## config.mk

```make
export PLATFORM = ihp-sg13g2
export DESIGN_NAME = alu_seq
export DESIGN_NICKNAME = d
export VERILOG_FILES = /design/src/rtl/alu_seq_pkg.sv /design/src/rtl/alu_seq.sv
export SDC_FILE = /design/constraint.sdc
export NUM_CORES = 1
export LEC_CHECK = 0
export ABC_AREA = 1
export BUFFER_PORTS_ARGS = -buffer_cell sg13g2_buf_2
export CORE_AREA = 22 22 102 105
export CTS_BUF_LIST = sg13g2_buf_4
export DETAILED_ROUTE_END_ITERATION = 7
export DIE_AREA = 0 0 124 127
export PLACE_DENSITY = 0.72
export SLEW_MARGIN = 40
export SYNTH_ARGS = -nofsm -noshare
export SYNTH_HDL_FRONTEND = slang
export SYNTH_SLANG_ARGS = --single-unit
```

## constraint.sdc

```tcl
create_clock -name clk -period 1.5 [get_ports clk]
set_input_delay 0.075 -clock clk [delete_from_list [all_inputs] [get_ports clk]]
set_output_delay 0.075 -clock clk [all_outputs]
set_load 0.005 [all_outputs]
```

## src/rtl/alu_seq_pkg.sv

```systemverilog
// alu_seq_pkg: shared datapath widths and FSM state type for alu_seq
package alu_seq_pkg;
   localparam int ALU_DW = 8;
   localparam int SEL_W  = 2;
   typedef enum logic [1:0] {IDLE, EXEC, DONE} state_e;
endpackage

```

## src/rtl/alu_seq.sv

```systemverilog
// alu_seq: registers operands for an external ALU, waits EXEC_CYC cycles, then captures and holds the result
// Optional feature: define ALU_SEQ_ACC_EN to add in_use_acc, which feeds the last result back as operand A
module alu_seq
   import alu_seq_pkg::*;
#(
   parameter int EXEC_CYC = 1
) (
   input  logic              clk,
   input  logic              rst_n,
   input  logic              in_valid,
   output logic              in_ready,
   input  logic [ALU_DW-1:0] in_a,
   input  logic [ALU_DW-1:0] in_b,
   input  logic [SEL_W-1:0]  in_sel,
`ifdef ALU_SEQ_ACC_EN
   input  logic              in_use_acc,
`endif
   output logic [ALU_DW-1:0] alu_a,
   output logic [ALU_DW-1:0] alu_b,
   output logic [SEL_W-1:0]  alu_sel,
   input  logic [ALU_DW-1:0] alu_out,
   input  logic              alu_v,
   input  logic              alu_c,
   output logic              res_valid,
   input  logic              res_ready,
   output logic [ALU_DW-1:0] res_data,
   output logic              res_v,
   output logic              res_c,
   output logic              busy
);
   localparam int CNT_W = 4;
   state_e            state_q, state_d;
   logic [CNT_W-1:0]  cnt_q, cnt_d;
   logic [ALU_DW-1:0] a_q, a_d, b_q, b_d, res_q, res_d;
   logic [SEL_W-1:0]  sel_q, sel_d;
   logic              v_q, v_d, c_q, c_d;
   logic              acc_sel;
`ifdef ALU_SEQ_ACC_EN
   assign acc_sel = in_use_acc;
`else
   assign acc_sel = 1'b0;
`endif
   // Next state: accept in IDLE, count down in EXEC and capture at zero, hand off in DONE
   always_comb begin
      state_d = state_q;
      cnt_d   = cnt_q;
      a_d     = a_q;
      b_d     = b_q;
      sel_d   = sel_q;
      res_d   = res_q;
      v_d     = v_q;
      c_d     = c_q;
      case (state_q)
         IDLE: if (in_valid) begin
            state_d = EXEC;
            cnt_d   = CNT_W'(EXEC_CYC - 1);
            a_d     = acc_sel ? res_q : in_a;
            b_d     = in_b;
            sel_d   = in_sel;
         end
         EXEC: if (cnt_q == '0) begin
            state_d = DONE;
            res_d   = alu_out;
            v_d     = alu_v;
            c_d     = alu_c;
         end else begin
            cnt_d = cnt_q - 1'b1;
         end
         DONE: state_d = res_ready ? IDLE : DONE;
         default: state_d = IDLE;
      endcase
   end
   // State and datapath registers; reset aborts any operation in flight
   always_ff @(posedge clk or negedge rst_n) begin
      if (!rst_n) begin
         state_q <= IDLE;
         cnt_q   <= '0;
         a_q     <= '0;
         b_q     <= '0;
         sel_q   <= '0;
         res_q   <= '0;
         v_q     <= 1'b0;
         c_q     <= 1'b0;
      end else begin
         state_q <= state_d;
         cnt_q   <= cnt_d;
         a_q     <= a_d;
         b_q     <= b_d;
         sel_q   <= sel_d;
         res_q   <= res_d;
         v_q     <= v_d;
         c_q     <= c_d;
      end
   end
   assign in_ready  = (state_q == IDLE);
   assign busy      = (state_q != IDLE);
   assign res_valid = (state_q == DONE);
   assign alu_a     = a_q;
   assign alu_b     = b_q;
   assign alu_sel   = sel_q;
   assign res_data  = res_q;
   assign res_v     = v_q;
   assign res_c     = c_q;
endmodule

```

# Word-level counts from Yosys, hierarchy flattened
# Cells that the tools add are included.
# W data, S select, Z words.
# totals
word_cells,29
regBits,34
latch_bits,0
mem_count,0
mem_bits_rw,0
output_inout_bits,31
romBits,0
# classes
order_cmp,0
n_eq_ne,5
n_shift,0
multipliers,0
add_sub_neg,1
mux,7
reduce_logical,8
bitwise_logic,0
n_div,0
# op_table
op,n
$mux W4,2
$pmux W4 S2,1
$mux W2,3
$ne A2 B2 Y1 const B,3
$pmux W2 S3,1
$reduce_and A2 Y1,3
$logic_not A4 Y1,1
$reduce_bool A2 Y1,2
$sub A4 B1 Y4 const B,1
$reduce_and A3 Y1,1
$eq A2 B1 Y1 const B,1
$eq A2 B2 Y1 const B,1
$logic_not A2 Y1,1

# Depth between registers and ports, before layout
# Gate-level depths: netlist (run 1).
# logic_depth
depth_word,3
mapped_depth,7
ltp_nobuf,6

# Worst setup path after synthesis (run 1)
# No wires, ideal clock.
# synth_path
path_type,register to register
from,reg cnt_q[0]
to,"reg c_q, in the netlist res_c"
path_stages_with_launch,7
required_time_ns,1.374
arrival_ns,0.734
synth_period_minus_slack_ns,0.861
slack_ns,0.639
cell_sequence,dfrbpq_1 nor2_2 nand3_1 nor2_2 buf_8 nand2_1 o21ai_1
# synth_between
elab_chain_cells,2
# synth_lines
element,line_no,rtl
from (decl),alu_seq.sv:33,"logic [CNT_W-1:0] cnt_q, cnt_d;"
from (signal assigned),alu_seq.sv:86,cnt_q <= cnt_d;
$logic_not A4 Y1,alu_seq.sv:61,EXEC: if (cnt_q == '0) begin
$reduce_and A2 Y1 (no line),-,
to (signal assigned),alu_seq.sv:83,c_q <= 1'b0;
to (signal assigned),alu_seq.sv:92,c_q <= c_d;
to (decl),alu_seq.sv:36,"logic v_q, v_d, c_q, c_d;"
# Every way passes these cells.
# A chain may end at the register's enable or synchronous reset.

# Worst setup path in the final report (run 1)
# layout_path
from,reg cnt_q[0]
to,"reg res_q[7], in the netlist res_data[7]"
# layout_between
elab_chain_cells,2
# layout_lines
element,line_no,rtl
$logic_not A4 Y1,alu_seq.sv:61,
$reduce_and A2 Y1 (no line),-,
to (signal assigned),alu_seq.sv:90,res_q <= res_d;
to (decl),alu_seq.sv:34,"logic [ALU_DW-1:0] a_q, a_d, b_q, b_d, res_q, res_d;"
# Every way passes these cells.

==> Flow_metrics.wiki, run 1 <==
{| class="wikitable"
! Metric !! Value
|-
| Row cnt || 21
|-
| Net switching power figure || 0.7495 mW
|-
| Status || finished, final reports clean
|-
| Most common flop cell mapped by yosys || dfrbpq_1
|-
| Final clock period utilization by the worst path || 72.49%
|-
| Reg2reg setup slack || 410 ps
|-
| WP data required || 1590 ps
|-
| Number of distinct library cells after synthesis || 15
|-
| Commonest cells post-synth || dfrbpq_1 (34), mux2_1 (18), nand2_1 (18), inv_1 (17), o21ai_1 (12)
|-
| Actual slew at the worst max-slew pin || 230.9 ps
|-
| Critical path class || register to register
|-
| Die Width || 124 um
|-
| Maximum number of pins on one net before global-route repair || 9
|-
| Final Max Slew Viols || 0
|-
| Mapped Avg Cell Area || 21.20 um2
|-
| All-Layer GR Usage || 4.601%
|-
| Total vias in the final route || 1059
|-
| First-pass iteration count of the detailed router || 4
|-
| Max VDD drop || 0.005052 V
|-
| Post-synthesis instance area || 0.002566 mm2
|-
| Routed len/inst || 24.66 um
|-
| Count of pins on the block boundary || 63
|-
| Time the final worst path needs with I/O delays and setup || 1087 ps
|-
| Antenna violations before repair || 0
|-
| NumNets Final || 233
|-
| Main area contributors after synthesis || dfrbpq_1 (65%), mux2_1 (13%), nand2_1 (5.1%), o21ai_1 (4.2%), inv_1 (3.6%)
|-
| Syn-to-layout area delta || 29.21%
|-
| Setup TNS || 0 ps
|-
| Worst reg-to-reg path cell count || 6
|-
| Number of nets in the synthesized netlist || 153
|-
| DR DRC count || 0
|-
| Die height || 127 um
|-
| Clock Skews || 2.420 ps
|-
| Category of the worst setup path capture point || register
|-
| Synthesis warning total || 1
|-
| Number of buffers created by CTS || 9
|-
| Fin cells || 205
|-
| Setup Viol. Count Final || 0
|-
| Simple-gate portion of the synthesized area || 11.03%
|-
| CTS max path bufs || 2
|-
| Number of violations reported at the end of detailed-routing iteration 0 || 38
|-
| Top cell type by total area after synthesis || dfrbpq_1
|-
| Number of routed nets with antenna violations || 0
|-
| Placement-stage cell area || 0.003135 mm2
|-
| Fin Hold WS || 19.69 ps
|-
| Depth of the CTS H-tree || 3
|-
| Static Leakage || 210.3 nW
|-
| Finished layout cell area || 0.003315 mm2
|-
| Relative slew slack || 90.79%
|-
| Crit path launch type || register
|-
| Unrepaired setup endpoints after global routing || false
|-
| Remaining global-route overflow || 0
|-
| Sink Count || 34
|-
| Area share of xor/xnor cells in the synthesized design || 0.5658%
|-
| Final-report hold violation count || 0
|-
| Die outline area || 0.01575 mm2
|-
| Largest driver fanout on the critical path || 8
|-
| Fraction of synthesized area in multiplexers || 12.73%
|-
| Clock network fraction of total power || 13.3%
|-
| Half-perimeter wire length after detailed placement || 4.152 mm
|-
| Compound-gate portion of the synthesized area || 4.597%
|-
| Largest family of logic cells by synthesized area || multiplexers
|-
| Root Buffer Master || buf_4
|-
| Highest clock rate || 0.9197 GHz
|-
| Worst Hold Depth || 3
|-
| Net switching share of the total power || 22.83%
|-
| Sequential-to-total area share from yosys stat || 64.92%
|-
| Number of global-route vias before repair || 1103
|-
| Signal arrival time at the worst endpoint || 1180 ps
|-
| #FFs+latches synth || 34
|-
| Total inserted antenna cells || 0
|-
| Starting utilization of the core area || 40.56%
|-
| Clock transition at the registers of the reported paths || 40 ps
|-
| Pins over their fanout limit || 0
|-
| First-pass GRT wire length || 7.480 mm
|-
| Cells after DPL || 189
|-
| Layout cell share with drive strength beyond 1 || 37.07%
|-
| Insertion delay of the later-clocked pin in the worst-skew pair || 220 ps
|-
| Overall Power || 3.282 mW
|-
| Most frequently used cell type in the post-synthesis netlist || dfrbpq_1
|-
| Utilization after layout || 52.41%
|-
| Setup WS pre-CTS || 426.7 ps
|-
| Max-cap violations || 0
|-
| Synth top area share || 64.92%
|-
| Routed via count divided by cell count || 5.166
|-
| Logic gate share of total power || 27.3%
|-
| Total power per unit cell area || 990.2 mW/mm2
|-
| Final worst slack || 412.7 ps
|-
| Port bufs || 62
|-
| CTS tree || built
|-
| Pint || 2.533 mW
|-
| Total core area || 0.006325 mm2
|-
| Part of the power in registers || 59.4%
|-
| # resized after CTS || 0
|-
| Routability Congestion || 0.5688
|-
| Cell count after synthesis || 121
|-
| Number of tap cells inserted || 0
|-
| Class of the tightest hold or removal check || input port to register
|-
| Buffers inserted during post-CTS setup optimization || 0
|-
| Wirelength, routed || 5.056 mm
|}
==> metal layers <==
metal   vias to the layer above  wire length (um)  share of wire, %  GRT usage (%)
Metal5                        -                 0                 0              0
Metal3                        6              2171                43          6.967
Metal2                      464              2859                57          12.16
Metal1                      589                 -                 -              -
Metal4                        0                25              0.49              0
==> critical path, stage by stage, from the launching register on <==
cell,delay (ps)
dfrbpq_1,220
nor2_2,80
nand3_1,180
nor2_2,170
buf_1,190
nand2_1,80
o21ai_1,40
==> power groups by stage <==
| stage | Clock, mW | Sequential (mW) | Combinational (mW) |
|---|---|---|---|
| after detailed placement | 0 | 1.97 | 0.913 |
| after global routing | 0.487 | 1.98 | 1.00 |
| after CTS | 0.452 | 1.95 | 0.919 |
| after floorplan | 0 | 1.95 | 0.498 |
| after global placement | 0 | 1.95 | 0.913 |
| final | 0.435 | 1.95 | 0.897 |
==> flip-flops by register name (all words and copies together), names as in the netlist <==
signal	count
alu_b	8
res_c	1
cnt_q	4
alu_sel	2
state_q	2
res_v	1
alu_a	8
res_data	8
==> worst paths after layout <==
path | start | to
worst max register to register | cnt_q[0] | res_data[7]
worst min register to register | res_data[6] | res_data[6]
worst max-delay path | cnt_q[0] | res_data[7]
worst min-delay path | alu_out[2] | res_data[2]
min in group asynchronous | rst_n | res_data[7]
max in group asynchronous | rst_n | alu_a[2]
==> cells by family (layout without fill, tap and decap cells) <==
| family | Yosys count | in the layout |
|---|---|---|
| compound gates | 13 | 13 |
| xor+xnor | 1 | 1 |
| buf+inv | 21 | 105 |
| flops | 34 | 34 |
| mux | 18 | 18 |
| simple gates | 34 | 34 |
==> layout make-up <==
cell class	instances	area, um2
inverters	17	92.53
repair buffers	73	651.4
fillers	346	3010
clock inverters	6	32.66
clock buffers	9	130.6
flip-flops and latches	34	1666
multi-input cells	66	742.1
==> repair_timing <==
item                                   in CTS  in global routing
hold buffers                                0                  1
setup endpoints to repair                   0                  0
endpoints found under the hold margin       0                  1
==> layout by cell type (no fill, tap or decap), types with 2 or more instances in the layout <==
cell type / count
nor2_2: 3
o21ai_1: 12
mux2_1: 18
nand3_1: 5
buf_4: 9
buf_2: 62
nand2_1: 18
nand4_1: 2
dfrbpq_1: 34
nand2_2: 2
buf_1: 10
nor2_1: 3
inv_1: 23
Note: power is estimated with default switching activity, not from simulation.
==> run 2: changes to the inputs <==
Clock period 1.5 ns to 1.03 ns, I/O delays scaled along.
==> Flow_metrics.wiki, run 2 (synthesis gave the netlist of run 1 again) <==
{| class="wikitable"
! Metric !! Value
|-
| Status || finished, final reports clean
|-
| Critical path cell sequence || inv_1 > nor2_1 > inv_2 > nor2_2 > buf_2 > nand2_1 > o21ai_1
|-
| Clock Skews || 2.752 ps
|-
| Final Max Slew Viols || 0
|-
| Net switching power figure || 1.122 mW
|-
| Startpoint of the worst register-to-register path || state_q[0]
|-
| Destination of the critical timing path || res_data[0]
|-
| Top Family by Delay on Critical Path || simple AND/OR/NAND/NOR gates
|-
| Pins over their fanout limit || 0
|-
| Number of violations reported at the end of detailed-routing iteration 0 || 76
|-
| Metal4 demand-to-capacity share in global routing || 0%
|-
| Setup TNS || 0 ps
|-
| Actual slew at the worst max-slew pin || 222.5 ps
|-
| Total power per unit cell area || 1402 mW/mm2
|-
| Critical path's largest stage delay || 230 ps
|-
| Max-cap violations || 0
|-
| Setup Viol. Count Final || 0
|-
| Routed len/inst || 25.10 um
|-
| Number of routed nets with antenna violations || 0
|-
| Wirelength, routed || 5.397 mm
|-
| Insertion delay of the later-clocked pin in the worst-skew pair || 210 ps
|-
| Number of buffers created by CTS || 9
|-
| Worst reg-to-reg path cell count || 7
|-
| Final-report hold violation count || 0
|-
| Port bufs || 62
|-
| CTS max path bufs || 2
|-
| Part of the power in registers || 58.4%
|-
| WP data required || 1120 ps
|-
| Number of tap cells inserted || 0
|-
| Die outline area || 0.01575 mm2
|-
| Class of the tightest hold or removal check || input port to register
|-
| Antenna violations before repair || 0
|-
| Total vias in the final route || 1099
|-
| Final worst slack || 106.0 ps
|-
| Max VDD drop || 0.005679 V
|-
| Reg2reg setup slack || 110 ps
|-
| Die height || 127 um
|-
| Remaining global-route overflow || 0
|-
| Finished layout cell area || 0.003471 mm2
|-
| Buffers inserted during post-CTS setup optimization || 0
|-
| Placement-stage cell area || 0.003170 mm2
|-
| Most common library cell in the layout ignoring fill and taps || buf_2
|-
| Final clock period utilization by the worst path || 89.71%
|-
| Worst reg2reg endpoint || res_data[0]
|-
| Routability Congestion || 0.5728
|-
| Highest clock rate || 1.082 GHz
|-
| Syn-to-layout area delta || 35.29%
|-
| Launch point of the worst path || state_q[0]
|-
| Pint || 3.745 mW
|-
| Static Leakage || 202.6 nW
|-
| Net switching share of the total power || 23.05%
|-
| GR Layer Usage Metal2 || 12.65%
|-
| Row cnt || 21
|-
| Worst path buffer plus inverter count || 3
|-
| Sink Count || 34
|-
| NumNets Final || 243
|-
| Half-perimeter wire length after detailed placement || 4.175 mm
|-
| Metal3 demand-to-capacity share in global routing || 7.838%
|-
| Routed via count divided by cell count || 5.112
|-
| Logic gate share of total power || 28.5%
|-
| Commonest cells after routing, fill and taps aside || buf_2 (64), dfrbpq_1 (34), inv_1 (22)
|-
| All-Layer GR Usage || 4.957%
|-
| Layout cell share with drive strength beyond 1 || 37.67%
|-
| CTS tree || built
|-
| Unrepaired setup endpoints after global routing || false
|-
| Total core area || 0.006325 mm2
|-
| Total inserted antenna cells || 0
|-
| Utilization after layout || 54.88%
|-
| Root Buffer Master || buf_4
|-
| Clock transition at the registers of the reported paths || 40 ps
|-
| DR DRC count || 0
|-
| Relative slew slack || 91.13%
|-
| First-pass GRT wire length || 8.236 mm
|-
| First-pass iteration count of the detailed router || 4
|-
| Signal arrival time at the worst endpoint || 1010 ps
|-
| Setup WS pre-CTS || 94.61 ps
|-
| Time the final worst path needs with I/O delays and setup || 924.0 ps
|-
| Depth of the CTS H-tree || 3
|-
| Maximum number of pins on one net before global-route repair || 9
|-
| WP depth || 7
|-
| Critical path class || register to register
|-
| Category of the worst setup path capture point || register
|-
| Peak-usage layer in the global routing report || Metal2
|-
| Starting utilization of the core area || 40.56%
|-
| Worst-path cell with the longest stage delay || dfrbpq_1
|-
| Clock network fraction of total power || 13.2%
|-
| Largest driver fanout on the critical path || 8
|-
| Crit path launch type || register
|-
| Die Width || 124 um
|-
| Number of global-route vias before repair || 1204
|-
| Count of pins on the block boundary || 63
|}
==> run 2: cell types whose count changed in the layout (fill, tap and decap cells not counted) <==
cell           previous run  this run
buf_1                    10         9
buf_2                    62        64
buf_4                     9        11
dlygate4sd3_1             1         8
inv_1                    23        22
inv_2                     0         1
==> run 2: cell type report <==
class                      count  area (um2)
clock buffer                   9       130.6
clock inverter                 6       32.66
fill                         346        2854
inverter                      17       94.35
multi-input combinational     66       742.1
sequential                    34        1666
timing repair buffer          83       805.6
==> run 2: tightest hold or removal path, stage by stage <==
cell and delay [ps]:
buf_2 60, nand2_1 40, o21ai_1 40
==> run 2: per-stage QoR <==
step / cells / hold slack [ps] / total power [mW]
after floorplan: 121 / 148.5 / 3.569
after global placement: 192 / 217.2 / 4.220
after detailed placement: 192 / 217.9 / 4.233
after CTS: 214 / 2.556 / 4.907
after global routing: 215 / 5.305 / 5.167
final: 215 / 11.02 / 4.867
==> run 2: what timing repair did <==
| action | CTS | global route |
|---|---|---|
| endpoints found under the hold margin | 7 | 1 |
| hold buffers | 7 | 1 |
| gates resized for setup | 0 | 2 |
| setup endpoints to repair | 0 | 5 |
==> run 2: routing by layer <==
layer / wire length, um / vias to the layer above
Metal4: 139 / 0
Metal3: 2381 / 14
Metal2: 2876 / 481
Metal1: - / 604
Metal5: 0 / -
==> run 2: how the worst min path moves through the flow <==
stage,startpoint,endpoint,depth (start not counted)
5_1_grt,in_a[6],alu_a[6],2
3_5_place_dp,alu_out[1],res_data[1],3
3_3_place_gp,alu_out[7],res_data[7],3
4_1_cts,alu_out[0],res_data[0],3
2_1_floorplan,rst_n,alu_a[0],0
6_report,alu_out[0],res_data[0],3
==> run 2: power groups by stage <==
stage / combinational [mW] / clock, mW / sequential, mW
floorplan: 0.725 / 0 / 2.84
global placement: 1.37 / 0 / 2.85
detailed placement: 1.37 / 0 / 2.86
CTS: 1.40 / 0.659 / 2.84
global route: 1.56 / 0.718 / 2.89
finish: 1.39 / 0.640 / 2.84
==> run 3: changes to the inputs <==
Settings changed: SETUP_SLACK_MARGIN set to 0.5.
==> Flow_metrics.wiki, run 3 (synthesis gave the netlist of run 1 again) <==
{| class="wikitable"
! Metric !! Value
|-
| Status || finished, final reports clean
|-
| Die height || 127 um
|-
| First-pass iteration count of the detailed router || 2
|-
| Critical path's largest stage delay || 190 ps
|-
| Remaining global-route overflow || 0
|-
| Time the final worst path needs with I/O delays and setup || 863.4 ps
|-
| Row cnt || 21
|-
| Worst reg2reg endpoint || res_v
|-
| Starting utilization of the core area || 40.56%
|-
| Placement-stage cell area || 0.003163 mm2
|-
| Fillcell total || 317
|-
| Actual slew at the worst max-slew pin || 222.2 ps
|-
| Number of violations reported at the end of detailed-routing iteration 0 || 46
|-
| Worst Hold Depth || 3
|-
| Count of pins on the block boundary || 63
|-
| Commonest cells after routing, fill and taps aside || buf_2 (65), buf_1 (52), dfrbpq_1 (24)
|-
| Critical path cell sequence || inv_1 > nand3_1 > nor2_2 > buf_8 > nand2_1 > o21ai_1
|-
| Relative slew slack || 91.14%
|-
| Clock transition at the registers of the reported paths || 40 ps
|-
| Highest clock rate || 1.158 GHz
|-
| Insertion delay of the later-clocked pin in the worst-skew pair || 220 ps
|-
| Wirelength, routed || 6.385 mm
|-
| Setup TNS || 0 ps
|-
| Number of global-route vias before repair || 1352
|-
| Half-perimeter wire length after detailed placement || 4.433 mm
|-
| Setup Viol. Count Final || 0
|-
| Critical hold path startpoint || alu_out[1]
|-
| Signal arrival time at the worst endpoint || 950 ps
|-
| Die outline area || 0.01575 mm2
|-
| Overall Power || 5.497 mW
|-
| Depth of the CTS H-tree || 3
|-
| Root Buffer Master || buf_4
|-
| Startpoint of the worst register-to-register path || cnt_q[2]
|-
| Class of the tightest hold or removal check || input port to register
|-
| NumNets Final || 293
|-
| Unrepaired setup endpoints after global routing || true
|-
| CTS max path bufs || 2
|-
| Die Width || 124 um
|-
| WP data required || 1120 ps
|-
| Total vias in the final route || 1290
|-
| Most common library cell in the layout ignoring fill and taps || buf_2
|-
| Final Max Slew Viols || 0
|-
| Reg2reg setup slack || 170 ps
|-
| All-Layer GR Usage || 5.501%
|-
| Largest driver fanout on the critical path || 8
|-
| First-pass GRT wire length || 9.208 mm
|-
| Layout cell share with drive strength beyond 1 || 41.73%
|-
| Total inserted antenna cells || 0
|-
| Max-cap violations || 0
|-
| Worst reg-to-reg path cell count || 6
|-
| GR Layer Usage Metal2 || 14.63%
|-
| Critical path class || register to register
|-
| CTS tree || built
|-
| Number of buffers created by CTS || 9
|-
| Routability Congestion || 0.5911
|-
| Routed via count divided by cell count || 4.850
|-
| Maximum number of pins on one net before global-route repair || 9
|-
| Max VDD drop || 0.01056 V
|-
| Total power per unit cell area || 1374 mW/mm2
|-
| Pins over their fanout limit || 0
|-
| DR DRC count || 0
|-
| Crit path launch type || register
|-
| Flip-flop and latch area || 0.001684 mm2
|-
| Worst-path cell with the longest stage delay || dfrbpq_2
|-
| Clock Skews || 2.877 ps
|-
| Syn-to-layout area delta || 55.94%
|-
| Total core area || 0.006325 mm2
|-
| Peak-usage layer in the global routing report || Metal2
|-
| Area used by multi-input combinational logic || 785.6 um2
|-
| Number of tap cells inserted || 0
|-
| Static Leakage || 177.3 nW
|-
| Finished layout cell area || 0.004001 mm2
|-
| Metal4 demand-to-capacity share in global routing || 0%
|-
| Final clock period utilization by the worst path || 83.83%
|-
| Fin Hold WS || 13.16 ps
|-
| Antenna violations before repair || 0
|-
| Routed len/inst || 24.00 um
|-
| Port bufs || 62
|-
| Category of the worst setup path capture point || register
|-
| Setup WS pre-CTS || 87.92 ps
|-
| Final-report hold violation count || 0
|-
| Final worst slack || 166.6 ps
|-
| Metal3 demand-to-capacity share in global routing || 8.263%
|-
| Number of routed nets with antenna violations || 0
|-
| Endpoint, Worst Hold || res_data[1]
|-
| Sink Count || 34
|}
-- run 3: routing by layer --
layer / vias to the layer above / wire (um)
Metal1: 708 / -
Metal5: - / 0
Metal4: 0 / 10
Metal3: 4 / 2573
Metal2: 578 / 3801
-- run 3: report_power, final --
group	internal (mW)	switching (mW)
Sequential	2.66	0.177
Combinational	1.15	0.856
Clock	0.340	0.314
Total	4.15	1.35
-- run 3: stage by stage --
step | instances | util, %
final | 266 | 63.25
after global routing | 266 | 63.25
after CTS | 250 | 60.50
after detailed placement | 189 | 50.00
after global placement | 189 | 50.00
after floorplan | 121 | -
-- run 3: timing repair --
item                                   in CTS  in global routing
setup buffers                              37                 14
endpoints found under the hold margin       8                  2
setup endpoints to repair                  65                 65
gates resized for setup                    19                 12
hold buffers                                8                  2
pin swaps                                   5                  4
-- run 3: worst max path at each step --
stage,from,end,slack (ps),cells past startpoint
after floorplan,cnt_q[1],res_c,190,6
after global placement,state_q[0],res_data[1],140,7
after detailed placement,state_q[0],res_data[2],90,7
after CTS,cnt_q[0],res_data[1],170,6
after global routing,cnt_q[2],res_v,110,6
final,cnt_q[2],res_v,170,6
-- run 3: critical path: cells and delay by family (launching register included) --
kind                   cells  cell delay [ps]
buffers and inverters      2              170
and+or+nand+nor            3              330
AOI/OAI and AO/OA          1               40
DFF                        1              190
-- run 3: layout make-up --
cell class	count	area share (%)
clock buffers	9	3.265
clock inverters	7	0.9524
inverters	17	2.494
multi-input cells	66	19.64
flip-flops and latches	34	42.09
repair buffers	133	31.56
